$ cat src/rtl/uart_tx_sched.sv
// Bus-master sequencer: programs the UART baud divisors after reset, then
// round-robin shares the UART transmit register between two byte requesters.
module uart_tx_sched #(
    parameter logic [31:0] BASE_ADDR = 32'h0000_0000,
    parameter logic [7:0]  DIV0      = 8'd18,
    parameter logic [7:0]  DIV1      = 8'd65
) (
    input  logic        clk,
    input  logic        resetn,
    input  logic        req0_valid,
    input  logic [7:0]  req0_data,
    output logic        req0_ready,
    input  logic        req1_valid,
    input  logic [7:0]  req1_data,
    output logic        req1_ready,
    output logic [31:0] addr,
    output logic        read,
    output logic        write,
    output logic [2:0]  size,
    output logic [31:0] wdata,
    input  logic [31:0] rdata,
    input  logic        ready,
    output logic        init_done,
    output logic        busy
);

    typedef enum logic [2:0] {
        INIT_A,
        INIT_D,
        IDLE,
        POLL_A,
        POLL_D,
        WR_A,
        WR_D
    } state_t;

    localparam logic [31:0] ADDR_BAUD   = BASE_ADDR;
    localparam logic [31:0] ADDR_STATUS = BASE_ADDR + 32'h4;
    localparam logic [31:0] ADDR_DATA   = BASE_ADDR + 32'h8;
    localparam logic [31:0] BAUD_WORD   = {16'h0000, DIV1, DIV0};
    localparam logic [2:0]  SIZE_WORD   = 3'b010;
    localparam logic [2:0]  SIZE_BYTE   = 3'b000;

    state_t      state;
    state_t      state_nxt;
    logic [7:0]  txbyte;
    logic        last_grant;
    logic        gnt0;
    logic        gnt1;
    logic        handshake;
    logic        txf;
    logic        unused_rdata;

    logic [31:0] addr_c;
    logic        read_c;
    logic        write_c;
    logic [2:0]  size_c;
    logic [31:0] wdata_c;

    assign txf          = rdata[1];
    assign unused_rdata = ^{rdata[31:2], rdata[0]};

    // last_grant == 1 means requester 1 won the previous arbitration
    assign gnt0      = (state == IDLE) && req0_valid && (!req1_valid || last_grant);
    assign gnt1      = (state == IDLE) && req1_valid && (!req0_valid || !last_grant);
    assign handshake = gnt0 || gnt1;

    always_ff @(posedge clk) begin
        if (!resetn) begin
            state      <= INIT_A;
            txbyte     <= '0;
            last_grant <= 1'b1;
            init_done  <= 1'b0;
        end else begin
            state <= state_nxt;
            if (handshake) begin
                txbyte     <= gnt1 ? req1_data : req0_data;
                last_grant <= gnt1;
            end
            if ((state == INIT_D) && ready) begin
                init_done <= 1'b1;
            end
        end
    end

    always_comb begin
        state_nxt = state;
        addr_c    = '0;
        read_c    = 1'b0;
        write_c   = 1'b0;
        size_c    = '0;
        wdata_c   = '0;
        case (state)
            INIT_A: begin
                write_c = 1'b1;
                addr_c  = ADDR_BAUD;
                size_c  = SIZE_WORD;
                wdata_c = BAUD_WORD;
                if (ready) state_nxt = INIT_D;
            end
            INIT_D: begin
                addr_c  = ADDR_BAUD;
                size_c  = SIZE_WORD;
                wdata_c = BAUD_WORD;
                if (ready) state_nxt = IDLE;
            end
            IDLE: begin
                if (handshake) state_nxt = POLL_A;
            end
            POLL_A: begin
                read_c = 1'b1;
                addr_c = ADDR_STATUS;
                size_c = SIZE_WORD;
                if (ready) state_nxt = POLL_D;
            end
            POLL_D: begin
                addr_c = ADDR_STATUS;
                size_c = SIZE_WORD;
                if (ready) state_nxt = txf ? POLL_A : WR_A;
            end
            WR_A: begin
                write_c = 1'b1;
                addr_c  = ADDR_DATA;
                size_c  = SIZE_BYTE;
                wdata_c = {24'h0, txbyte};
                if (ready) state_nxt = WR_D;
            end
            WR_D: begin
                addr_c  = ADDR_DATA;
                size_c  = SIZE_BYTE;
                wdata_c = {24'h0, txbyte};
                if (ready) state_nxt = IDLE;
            end
            default: state_nxt = INIT_A;
        endcase
    end

    // The state register already sits in INIT_A while resetn is low, so the
    // decode is masked to keep the bus quiet for the whole reset cycle.
    assign addr       = resetn ? addr_c  : '0;
    assign read       = resetn && read_c;
    assign write      = resetn && write_c;
    assign size       = resetn ? size_c  : '0;
    assign wdata      = resetn ? wdata_c : '0;
    assign req0_ready = resetn && gnt0;
    assign req1_ready = resetn && gnt1;
    assign busy       = !resetn || (state != IDLE);

endmodule

$ cat config.mk
export PLATFORM = ihp-sg13g2
export DESIGN_NAME = uart_tx_sched
export DESIGN_NICKNAME = d
export VERILOG_FILES = /design/src/rtl/uart_tx_sched.sv
export SDC_FILE = /design/constraint.sdc
export NUM_CORES = 1
export LEC_CHECK = 0
export ABC_AREA = 1
export BUFFER_PORTS_ARGS = -buffer_cell sg13g2_buf_2
export CELL_PAD_IN_SITES_DETAIL_PLACEMENT = 0
export CELL_PAD_IN_SITES_GLOBAL_PLACEMENT = 1
export CORE_MARGIN = 20
export CORE_UTILIZATION = 26
export CTS_CLUSTER_DIAMETER = 100
export DETAILED_ROUTE_END_ITERATION = 7
export PLACE_DENSITY = 0.78
export SETUP_SLACK_MARGIN = 0.3
export SYNTH_ARGS = -nofsm -noshare
export SYNTH_HDL_FRONTEND = slang
export SYNTH_SLANG_ARGS = --single-unit
$ cat constraint.sdc
create_clock -name clk -period 1.3 [get_ports clk]
set_input_delay 0.195 -clock clk [delete_from_list [all_inputs] [get_ports clk]]
set_output_delay 0.195 -clock clk [all_outputs]
set_load 0.05 [all_outputs]
==> qor.yml, run 1 <==
status:
  outcome: "finished, final reports clean"
worst_hold_path:
  hold_path_class: "input port to register"
die:
  n_tap_cell: 0
  start_util: 0.274
  dieArea_um2: 17200
  ios: 126
  coreArea_um2: 7890
  chipHeight_um: 131
  fp.dieW_um: 131
  placementRows: 23
timing:
  drv_fanout: 0
  fin_skew_ns: 0.00573
  final.min_clock_period_ns: 1.15
  fin_crit_sh: 0.884
  holdWs_ns: 0.199
  worstMarginPinSlew_ns: 0.209
  final_max_slew_viol_count: 0
  fmax_mhz: 870
  hold_viol: 0
  layout_setup_ws_ns: 0.151
  slew_headroom: 0.917
  finalSetupViolCount: 0
  rsz0062_at_grt: "yes"
routing:
  first_pass_iters: 4
  detail_route.vias_per_cell: 3.97
  detail-route-antenna-nets: 0
  drc: 0
  initialDrtViolationCount: 55
  wl_um: 5700
  vias: 1111
  avgRoutedWirePerCell_um: 20.3
synth:
  synth_warnings: 1
  synthCells: 195
  ys_seq_elements: 13
  yosysSeqAreaShare: 0.295
  avgSynthCellArea_um2: 11.1
  ys_types: 22
  netlist_area_um2: 2160
grt:
  grt_pass1_vias: 1204
  grt_remaining_overflow: 0
  grt_pass1_wl_um: 8400
  antenna_found_initial: 0
  grt_util_all_layers: 0.0452
  grt_max_degree: 9
clocking:
  cts_tree: "done"
  path_clk_slew_ns: 0.05
  cts.sinks: 13
  clockBufferDepth: 2
  htree_levels: 1
  clkLatencyLatePin_ns: 0.18
  cts_buffers: 3
  cts_root_buf: "buf_4"
flow_run:
  maxCapViolCount: 0
setup_path:
  crit_path_end_kind: "output port"
  cpMaxStageDelayCell: "dfrbpq_2"
  slowest_delay_ns: 0.23
  critPathMaxFanout: 8
  worstPathRequired_ns: 1.11
  cp-start-kind: "register"
  crit_type: "register to output port"
  cp.arrival_ns: 0.95
  cp_cell_sequence: "nor2_2, nor3_2, inv_4, o21ai_1, buf_4"
cells_and_area:
  finalNetCount: 334
  syn_to_final_growth_pct: 53.7
  drive_gt1_frac: 0.425
  final_area_um2: 3320
  diodes: 0
  stdcell_count: 280
placed_design:
  dp_hpwl_um: 4650
  placed_area_um2: 2610
  preCtsSetupSlack_ns: 0.203
  portBuffers: 40
  dp_cells: 249
  place_congestion: 0.555
power_and_ir_drop:
  powerDensity_nw_per_um2: 434
  ir_drop_uv: 3380
  p_leak_uw: 0.303
  power.total_uw: 1440
power by group:
group	internal, uW	total [uW]	switching (uW)
registers	597	614	16.7
clock network	87.6	177	89.5
logic	216	648	432
registers in the layout, summed over array words and instances (netlist names):
| signal | count |
|---|---|
| txbyte | 8 |
| last_grant | 1 |
| state | 3 |
| init_done | 1 |
layout by cell type, fill, tap and decap left out, drive strengths merged:
cell / instances
nor2: 10
tielo: 54
xor2: 1
dfrbpq: 13
inv: 34
nor4: 1
a22oi: 1
buf: 77
nor3: 5
nand3: 5
o21ai: 14
nor2b: 2
nand2: 37
tiehi: 13
a21oi: 13
worst max-delay path, delay by kind of cell (launching register included):
| kind | cells | cell delay [ns] |
|---|---|---|
| flops | 1 | 0.23 |
| simple gates | 2 | 0.21 |
| compound gates | 1 | 0.11 |
| buf+inv | 2 | 0.24 |
synthesized netlist by cell type:
master / count / area share
nor3_1: 4 / 0.017
nand2_2: 15 / 0.076
nor2b_2: 1 / 0.0059
nand3_1: 5 / 0.021
tielo: 1 / 0.0034
o21ai_1: 14 / 0.059
buf_1: 56 / 0.19
buf_4: 1 / 0.0067
nand2_1: 22 / 0.074
nor2b_1: 1 / 0.0042
a22oi_1: 1 / 0.0050
dfrbpq_1: 13 / 0.30
a21oi_1: 6 / 0.025
nor2_1: 10 / 0.034
inv_1: 31 / 0.078
buf_16: 1 / 0.021
xor2_1: 1 / 0.0067
nor3_2: 1 / 0.0076
nor4_1: 1 / 0.0050
tiehi: 1 / 0.0034
inv_8: 2 / 0.017
a21oi_2: 7 / 0.047
cell families after synthesis:
group / Yosys count / share of synthesized area
and+or+nand+nor: 60 / 0.244
other: 2 / 0.00673
AOI/OAI and AO/OA: 28 / 0.136
buffers and inverters: 91 / 0.311
DFF: 13 / 0.295
xor gates and xnor gates: 1 / 0.00673
area by class of cell:
cell class	count	area [um2]
clock inverters	1	5.44
flip-flops and latches	13	642
fillers	528	4570
tie cells	67	486
multi-input cells	89	956
clock buffers	3	43.5
inverters	33	236
repair buffers	74	947
layer usage:
layer   vias to the layer above  GRT usage  share of wire  wire length [um]
Metal1                      652          -              -                 -
Metal2                      449      0.119           0.58              3300
Metal3                       10     0.0684           0.42              2380
Metal4                        0          0         0.0033                19
Metal5                        -          0              0                 0
per-stage QoR:
stage | util | TNS [ns]
final | 0.421 | 0
after global routing | 0.421 | 0
after CTS | 0.405 | 0
after detailed placement | 0.331 | 0
after global placement | 0.331 | 0
after floorplan | - | -0.588
worst paths after layout:
| kind | startpoint | slack, ns | endpoint | cells after the start |
|---|---|---|---|---|
| worst max-delay path | state[1]$_SDFFE_PN0P_ | 0.15 | wdata[1] | 5 |
| worst min-delay path | ready | 0.20 | init_done$_SDFFE_PN0P_ | 3 |
| worst max register to register | state[1]$_SDFFE_PN0P_ | 0.17 | txbyte[6]$_SDFFE_PN0P_ | 11 |
| worst min register to register | init_done$_SDFFE_PN0P_ | 0.30 | init_done$_SDFFE_PN0P_ | 2 |
timing repair:
| action | 4_1_cts | 5_1_grt |
|---|---|---|
| setup buffers | 23 | 4 |
| resized for setup | 54 | 22 |
| pin swaps | 10 | 4 |
| hold buffers | 0 | 0 |
| setup endpoints to repair | 28 | 30 |
(Power assumes the default switching activity.)
==> inputs of run 2 (changes only) <==
- CORE_MARGIN: 20 -> not set
==> run 2 against run 1 <==
  * Total power down 4.0%
  * Via count fell by 2.1%
  * Clock skew is essentially flat
  * Highest routed layer unchanged
  * Non-clock buffer count decreased by 8
  * Die area decreased by 7.5%
  * Critical path type unchanged
  * Design area shrank 8.2%
  * Fmax fell by 0.27%
  * Worst setup slack got worse by 0.0031 ns
==> qor.yml, run 2 (synthesis gave the netlist of run 1 again) <==
status:
  outcome: "finished, final reports clean"
timing:
  drv_fanout: 0  # unchanged
  fin_crit_sh: 0.886  # +0.00242
  layout_setup_ws_ns: 0.148  # -0.00315 ns
  fin_skew_ns: 0.00590  # +0.000177 ns
  slew_headroom: 0.900  # -0.0170
  hold_viol: 0  # unchanged
  final.min_clock_period_ns: 1.15  # +0.00315 ns
  rsz0062_at_grt: "yes"
  worstMarginPinSlew_ns: 0.252  # +0.0427 ns
  fmax_mhz: 868  # -0.27%
  finalSetupViolCount: 0  # unchanged
  final_max_slew_viol_count: 0  # unchanged
setup_path:
  slowest_delay_ns: 0.22  # about the same
  critPathMaxFanout: 8  # unchanged
  reg2reg_slack_ns: 0.20  # +0.03 ns
  cpLargestDelayFamily: "simple AND/OR/NAND/NOR gates"
  r2r_end: "txbyte[3]$_SDFFE_PN0P_"
  cp_num_buf_inv: 2  # unchanged
  cpMaxStageDelayCell: "dfrbpq_2"
  cp.arrival_ns: 0.96  # about the same
  crit_type: "register to output port"
  reg2regPathDepth: 9  # -2
  crit_path_end_kind: "output port"
  r2r_start: "state[1]$_SDFFE_PN0P_"
  cp-start-kind: "register"
  cp_cell_sequence: "nand2_1, nor3_2, inv_4, o21ai_1, buf_4"
  worstPathRequired_ns: 1.11  # about the same
clocking:
  cts_tree: "done"
  clkLatencyLatePin_ns: 0.18  # about the same
  cts.sinks: 13  # unchanged
  clockBufferDepth: 2  # unchanged
  path_clk_slew_ns: 0.05  # about the same
  cts_root_buf: "buf_4"
  htree_levels: 1  # unchanged
  cts_buffers: 3  # unchanged
worst_hold_path:
  hold_path_class: "input port to register"
  hold_depth: 3  # unchanged
  hold_start: "ready"
  min_to: "init_done$_SDFFE_PN0P_"
placed_design:
  dp_hpwl_um: 4340  # -6.8%
  preCtsSetupSlack_ns: 0.205  # +0.00202 ns
  place_congestion: 0.526  # -5.4%
  dp_cells: 248  # -0.40%
  portBuffers: 40  # unchanged
routing:
  detail_route.vias_per_cell: 4.00  # +0.81%
  dr_wl_metal4_um: 63  # +230%
  vias: 1088  # -2.1%
  drc: 0  # unchanged
  first_pass_iters: 4  # unchanged
  detail-route-antenna-nets: 0  # unchanged
  initialDrtViolationCount: 57  # +3.6%
  wirelength_metal2_um: 3030  # -8.3%
  avgRoutedWirePerCell_um: 19.7  # -3.1%
  wl_um: 5360  # -5.9%
  route.metal3.wl_um: 2270  # -4.5%
power_and_ir_drop:
  p_leak_uw: 0.313  # +3.4%
  ir_drop_uv: 3590  # +6.1%
  powerDensity_nw_per_um2: 453  # +4.5%
grt:
  grt_remaining_overflow: 0  # unchanged
  grt_pass1_wl_um: 7770  # -7.5%
  antenna_found_initial: 0  # unchanged
  grt_pass1_vias: 1179  # -2.1%
  grt_util_all_layers: 0.0448  # -0.000410
  grt_max_degree: 9  # unchanged
die:
  start_util: 0.274  # unchanged
  ios: 126  # unchanged
  chipHeight_um: 126  # -3.8%
  fp.dieW_um: 126  # -3.8%
  dieArea_um2: 15900  # -7.5%
  coreArea_um2: 7890  # unchanged
  n_tap_cell: 0  # unchanged
  placementRows: 23  # unchanged
cells_and_area:
  largest_registers: "txbyte (8), state (3)"
  top_register: "txbyte"
  diodes: 0  # unchanged
  finalNetCount: 326  # -2.4%
  drive_gt1_frac: 0.379  # -0.0463
  final_cell_mix: "tielo (54), buf_2 (33), inv_1 (27)"
  largest_reg_flops: 8  # unchanged
  stdcell_count: 272  # -2.9%
  final_common_cell: "tielo"
  syn_to_final_growth_pct: 41.2
flow_run:
  maxCapViolCount: 0  # unchanged
-- run 2: cell count changes in the layout (fill, tap and decap cells not counted), moves of 3 or more --
cell / before / now
buf_8: 17 / 8
buf_4: 8 / 13
nor2_2: 9 / 3
buf_1: 19 / 15
nand2_1: 13 / 16
nor2_1: 1 / 7
nand2_2: 24 / 21
-- run 2: layout make-up --
type | count | area (um2)
sequential | 13 | 642
clock buffer | 3 | 43.5
timing repair buffer | 66 | 742
clock inverter | 1 | 5.44
inverter | 33 | 218
fill | 544 | 4840
multi-input combinational | 89 | 909
tie | 67 | 486
-- run 2: tightest hold or removal path, delay by kind of cell --
kind | cells | cell delay [ns]
buffers and inverters | 1 | 0.06
AOI/OAI and AO/OA | 1 | 0.05
and+or+nand+nor | 1 | 0.04
-- run 2: worst max-delay path by stage --
stage / from / endpoint / slack, ns / cells after the start
after detailed placement: state[1]$_SDFFE_PN0P_ / txbyte[3]$_SDFFE_PN0P_ / 0.20 / 7
after global routing: state[2]$_SDFFE_PN0P_ / wdata[4] / 0.06 / 5
final: state[2]$_SDFFE_PN0P_ / wdata[1] / 0.15 / 5
after global placement: state[2]$_SDFFE_PN0P_ / txbyte[6]$_SDFFE_PN0P_ / 0.20 / 6
after floorplan: state[1]$_SDFFE_PN0P_ / wdata[1] / -0.12 / 6
after CTS: state[0]$_SDFFE_PN0P_ / wdata[4] / 0.14 / 6
-- run 2: through the flow --
step | hold slack, ns | area (um2) | util | setup TNS (ns) | power, uW
after detailed placement | 0.289 | 2610 | 0.331 | 0 | 1100
final | 0.203 | 3050 | 0.386 | 0 | 1380
after CTS | 0.198 | 2970 | 0.377 | 0 | 1350
after floorplan | 0.277 | 2660 | - | -0.588 | 1060
after global routing | 0.198 | 3050 | 0.386 | 0 | 1450
after global placement | 0.285 | 2610 | 0.331 | 0 | 1100
-- run 2: routing by layer --
layer / vias up / part of all wire / GRT usage
Metal5: - / 0 / 0
Metal2: 442 / 0.56 / 0.115
Metal3: 9 / 0.42 / 0.0692
Metal4: 0 / 0.012 / 0.000299
Metal1: 637 / - / -
-- run 2: what timing repair did --
item	in CTS	in global routing
hold buffers	0	0
gates resized for setup	31	14
setup endpoints to repair	28	30
pin swaps	12	7
setup buffers	17	3
-- run 2: power breakdown --
group / internal [uW] / switching (uW) / total (uW)
Sequential: 597 / 18.0 / 615
Combinational: 179 / 408 / 587
Clock: 87.7 / 91.3 / 179
Total: 863 / 518 / 1380
==> inputs of run 3 (changes only) <==
- SETUP_SLACK_MARGIN: 0.3 -> 0.02
==> run 3 against run 2 <==
  * Total power down 7.3%
  * Combinational power down 17%
  * Worst hold slack better by 0.0029 ns
  * Fmax down 1.5%
  * First-iteration DRC count down 16%
  * Sequential cell count unchanged
  * Worst setup slack worse by 0.018 ns
  * Clock-buffer cell count unchanged
  * Global-route usage down 0.19 points
  * Cell count down 7.0%
  * Critical path depth unchanged
  * Critical path type unchanged
  * Largest cell class unchanged
==> qor.yml, run 3 (synthesis gave the netlist of run 1 again) <==
flow_run:
  maxCapViolCount: 0  # unchanged
die:
  placementRows: 23  # unchanged
  chipHeight_um: 126  # unchanged
  fp.dieW_um: 126  # unchanged
  dieArea_um2: 15900  # unchanged
  start_util: 0.274  # unchanged
  coreArea_um2: 7890  # unchanged
  n_tap_cell: 0  # unchanged
  ios: 126  # unchanged
routing:
  avgRoutedWirePerCell_um: 19.9  # +0.87%
  initialDrtViolationCount: 48  # -16%
  vias: 1008  # -7.4%
  detail_route.vias_per_cell: 3.98  # -0.40%
  detail-route-antenna-nets: 0  # unchanged
  drc: 0  # unchanged
  wl_um: 5030  # -6.2%
  first_pass_iters: 4  # unchanged
cells_and_area:
  drive_gt1_frac: 0.312  # -0.0664
  finalNetCount: 307  # -5.8%
  largest_reg_flops: 8  # unchanged
  utilization: 0.338  # -0.0478
  largest_registers: "txbyte (8), state (3)"
  syn_to_final_growth_pct: 23.7
  top_register: "txbyte"
  final_common_cell: "tielo"
  final_cell_mix: "tielo (54), buf_2 (39), inv_1 (30)"
  diodes: 0  # unchanged
clocking:
  clkLatencyLatePin_ns: 0.17  # about the same
  cts_buffers: 3  # unchanged
  cts_root_buf: "buf_4"
  cts_tree: "done"
  clockBufferDepth: 2  # unchanged
  path_clk_slew_ns: 0.05  # about the same
  cts.sinks: 13  # unchanged
  htree_levels: 1  # unchanged
timing:
  final.min_clock_period_ns: 1.17  # +0.0177 ns
  holdWs_ns: 0.206  # +0.00285 ns
  fin_skew_ns: 0.00195  # -0.00395 ns
  fmax_mhz: 855  # -1.5%
  final_max_slew_viol_count: 0  # unchanged
  finalSetupViolCount: 0  # unchanged
  fin_crit_sh: 0.900  # +0.0136
  drv_fanout: 0  # unchanged
  hold_viol: 0  # unchanged
  rsz0062_at_grt: "no"
  slew_headroom: 0.914  # +0.0149
  finalSetupTns_ns: 0  # unchanged
  worstMarginPinSlew_ns: 0.214  # -0.0373 ns
placed_design:
  dp_hpwl_um: 4380  # +1.1%
  portBuffers: 40  # unchanged
  place_congestion: 0.527  # +0.25%
power_and_ir_drop:
  powerDensity_nw_per_um2: 480  # +5.8%
  switching_share: 0.377  # +0.00266
  ir_drop_uv: 3450  # -3.9%
  p_seq_frac: 0.484  # +0.039
  p_leak_uw: 0.329  # +5.0%
  p_switching_uw: 483  # -6.6%
  combPwrFrac: 0.380  # -0.045
  clockPowerShare: 0.136  # +0.006
  p_int_uw: 797  # -7.7%
  power.total_uw: 1280  # -7.3%
setup_path:
  startpoint: "state[1]$_SDFFE_PN0P_"
  crit_path_end_kind: "output port"
  cp-start-kind: "register"
  cp.arrival_ns: 0.97  # about the same
  r2r_start: "state[1]$_SDFFE_PN0P_"
  worstPathRequired_ns: 1.11  # about the same
  critPathMaxFanout: 5  # -3
  crit_type: "register to output port"
grt:
  grt_remaining_overflow: 0  # unchanged
  grt_pass1_vias: 1104  # -6.4%
  grt_pass1_wl_um: 7500  # -3.4%
  grt_util_all_layers: 0.0428  # -0.00194
  antenna_found_initial: 0  # unchanged
  grt_max_degree: 9  # unchanged
worst_hold_path:
  hold_path_class: "input port to register"
  hold_start: "ready"
status:
  outcome: "finished, final reports clean"
run 3: cell types whose count changed in the layout (fill, tap and decap cells not counted):
cell and change:
buf_4 -9, buf_1 -8, buf_8 -8, buf_2 +6
nand2_1 +4, nand2_2 -4, a21oi_1 +3, a21oi_2 -3
inv_1 +3, inv_2 -3, nor2_1 +2, nor2_2 -2
nor4_1 +1, nor4_2 -1
run 3: path summary, 6_finish.rpt:
kind,endpoint,slack (ns),cells past startpoint
setup / recovery,req0_ready,0.13,5
hold / removal,init_done$_SDFFE_PN0P_,0.21,3
setup reg to reg,txbyte[0]$_SDFFE_PN0P_,0.22,7
hold reg to reg,init_done$_SDFFE_PN0P_,0.30,2
run 3: through the flow:
| stage | std cells | area [um2] | setup slack [ns] |
|---|---|---|---|
| after global routing | 253 | 2670 | 0.0321 |
| after detailed placement | 248 | 2600 | 0.158 |
| after floorplan | 260 | 2660 | -0.119 |
| final | 253 | 2670 | 0.130 |
| after global placement | 248 | 2600 | 0.164 |
| after CTS | 252 | 2650 | 0.0268 |
run 3: repair_timing:
item,CTS,global route
pin swaps,0,1
gates resized for setup,1,4
hold buffers,0,0
setup endpoints to repair,2,10
setup buffers,0,1
run 3: cell type report:
class | count | area (um2)
fill | 567 | 5220
multi-input combinational | 89 | 860
sequential | 13 | 642
tie | 67 | 486
timing repair buffer | 47 | 419
inverter | 33 | 212
clock buffer | 3 | 43.5
clock inverter | 1 | 5.44
run 3: worst max-delay path: stages, from the launching register on:
cell and delay (ns):
dfrbpq_2 0.25, inv_8 0.04, nor3_2 0.15, nand2_2 0.10, nor3_2 0.10, buf_2 0.16
run 3: per-layer routing:
layer,wire length [um],track usage
Metal2,2840,0.110
Metal3,2190,0.0667
Metal4,1,0
Metal5,0,0
run 3: power groups by stage:
stage	clock network [uW]	registers [uW]	logic (uW)
after CTS	185	618	479
after global placement	0	624	475
after floorplan	0	622	437
after detailed placement	0	624	477
final	174	620	486
after global routing	200	624	532
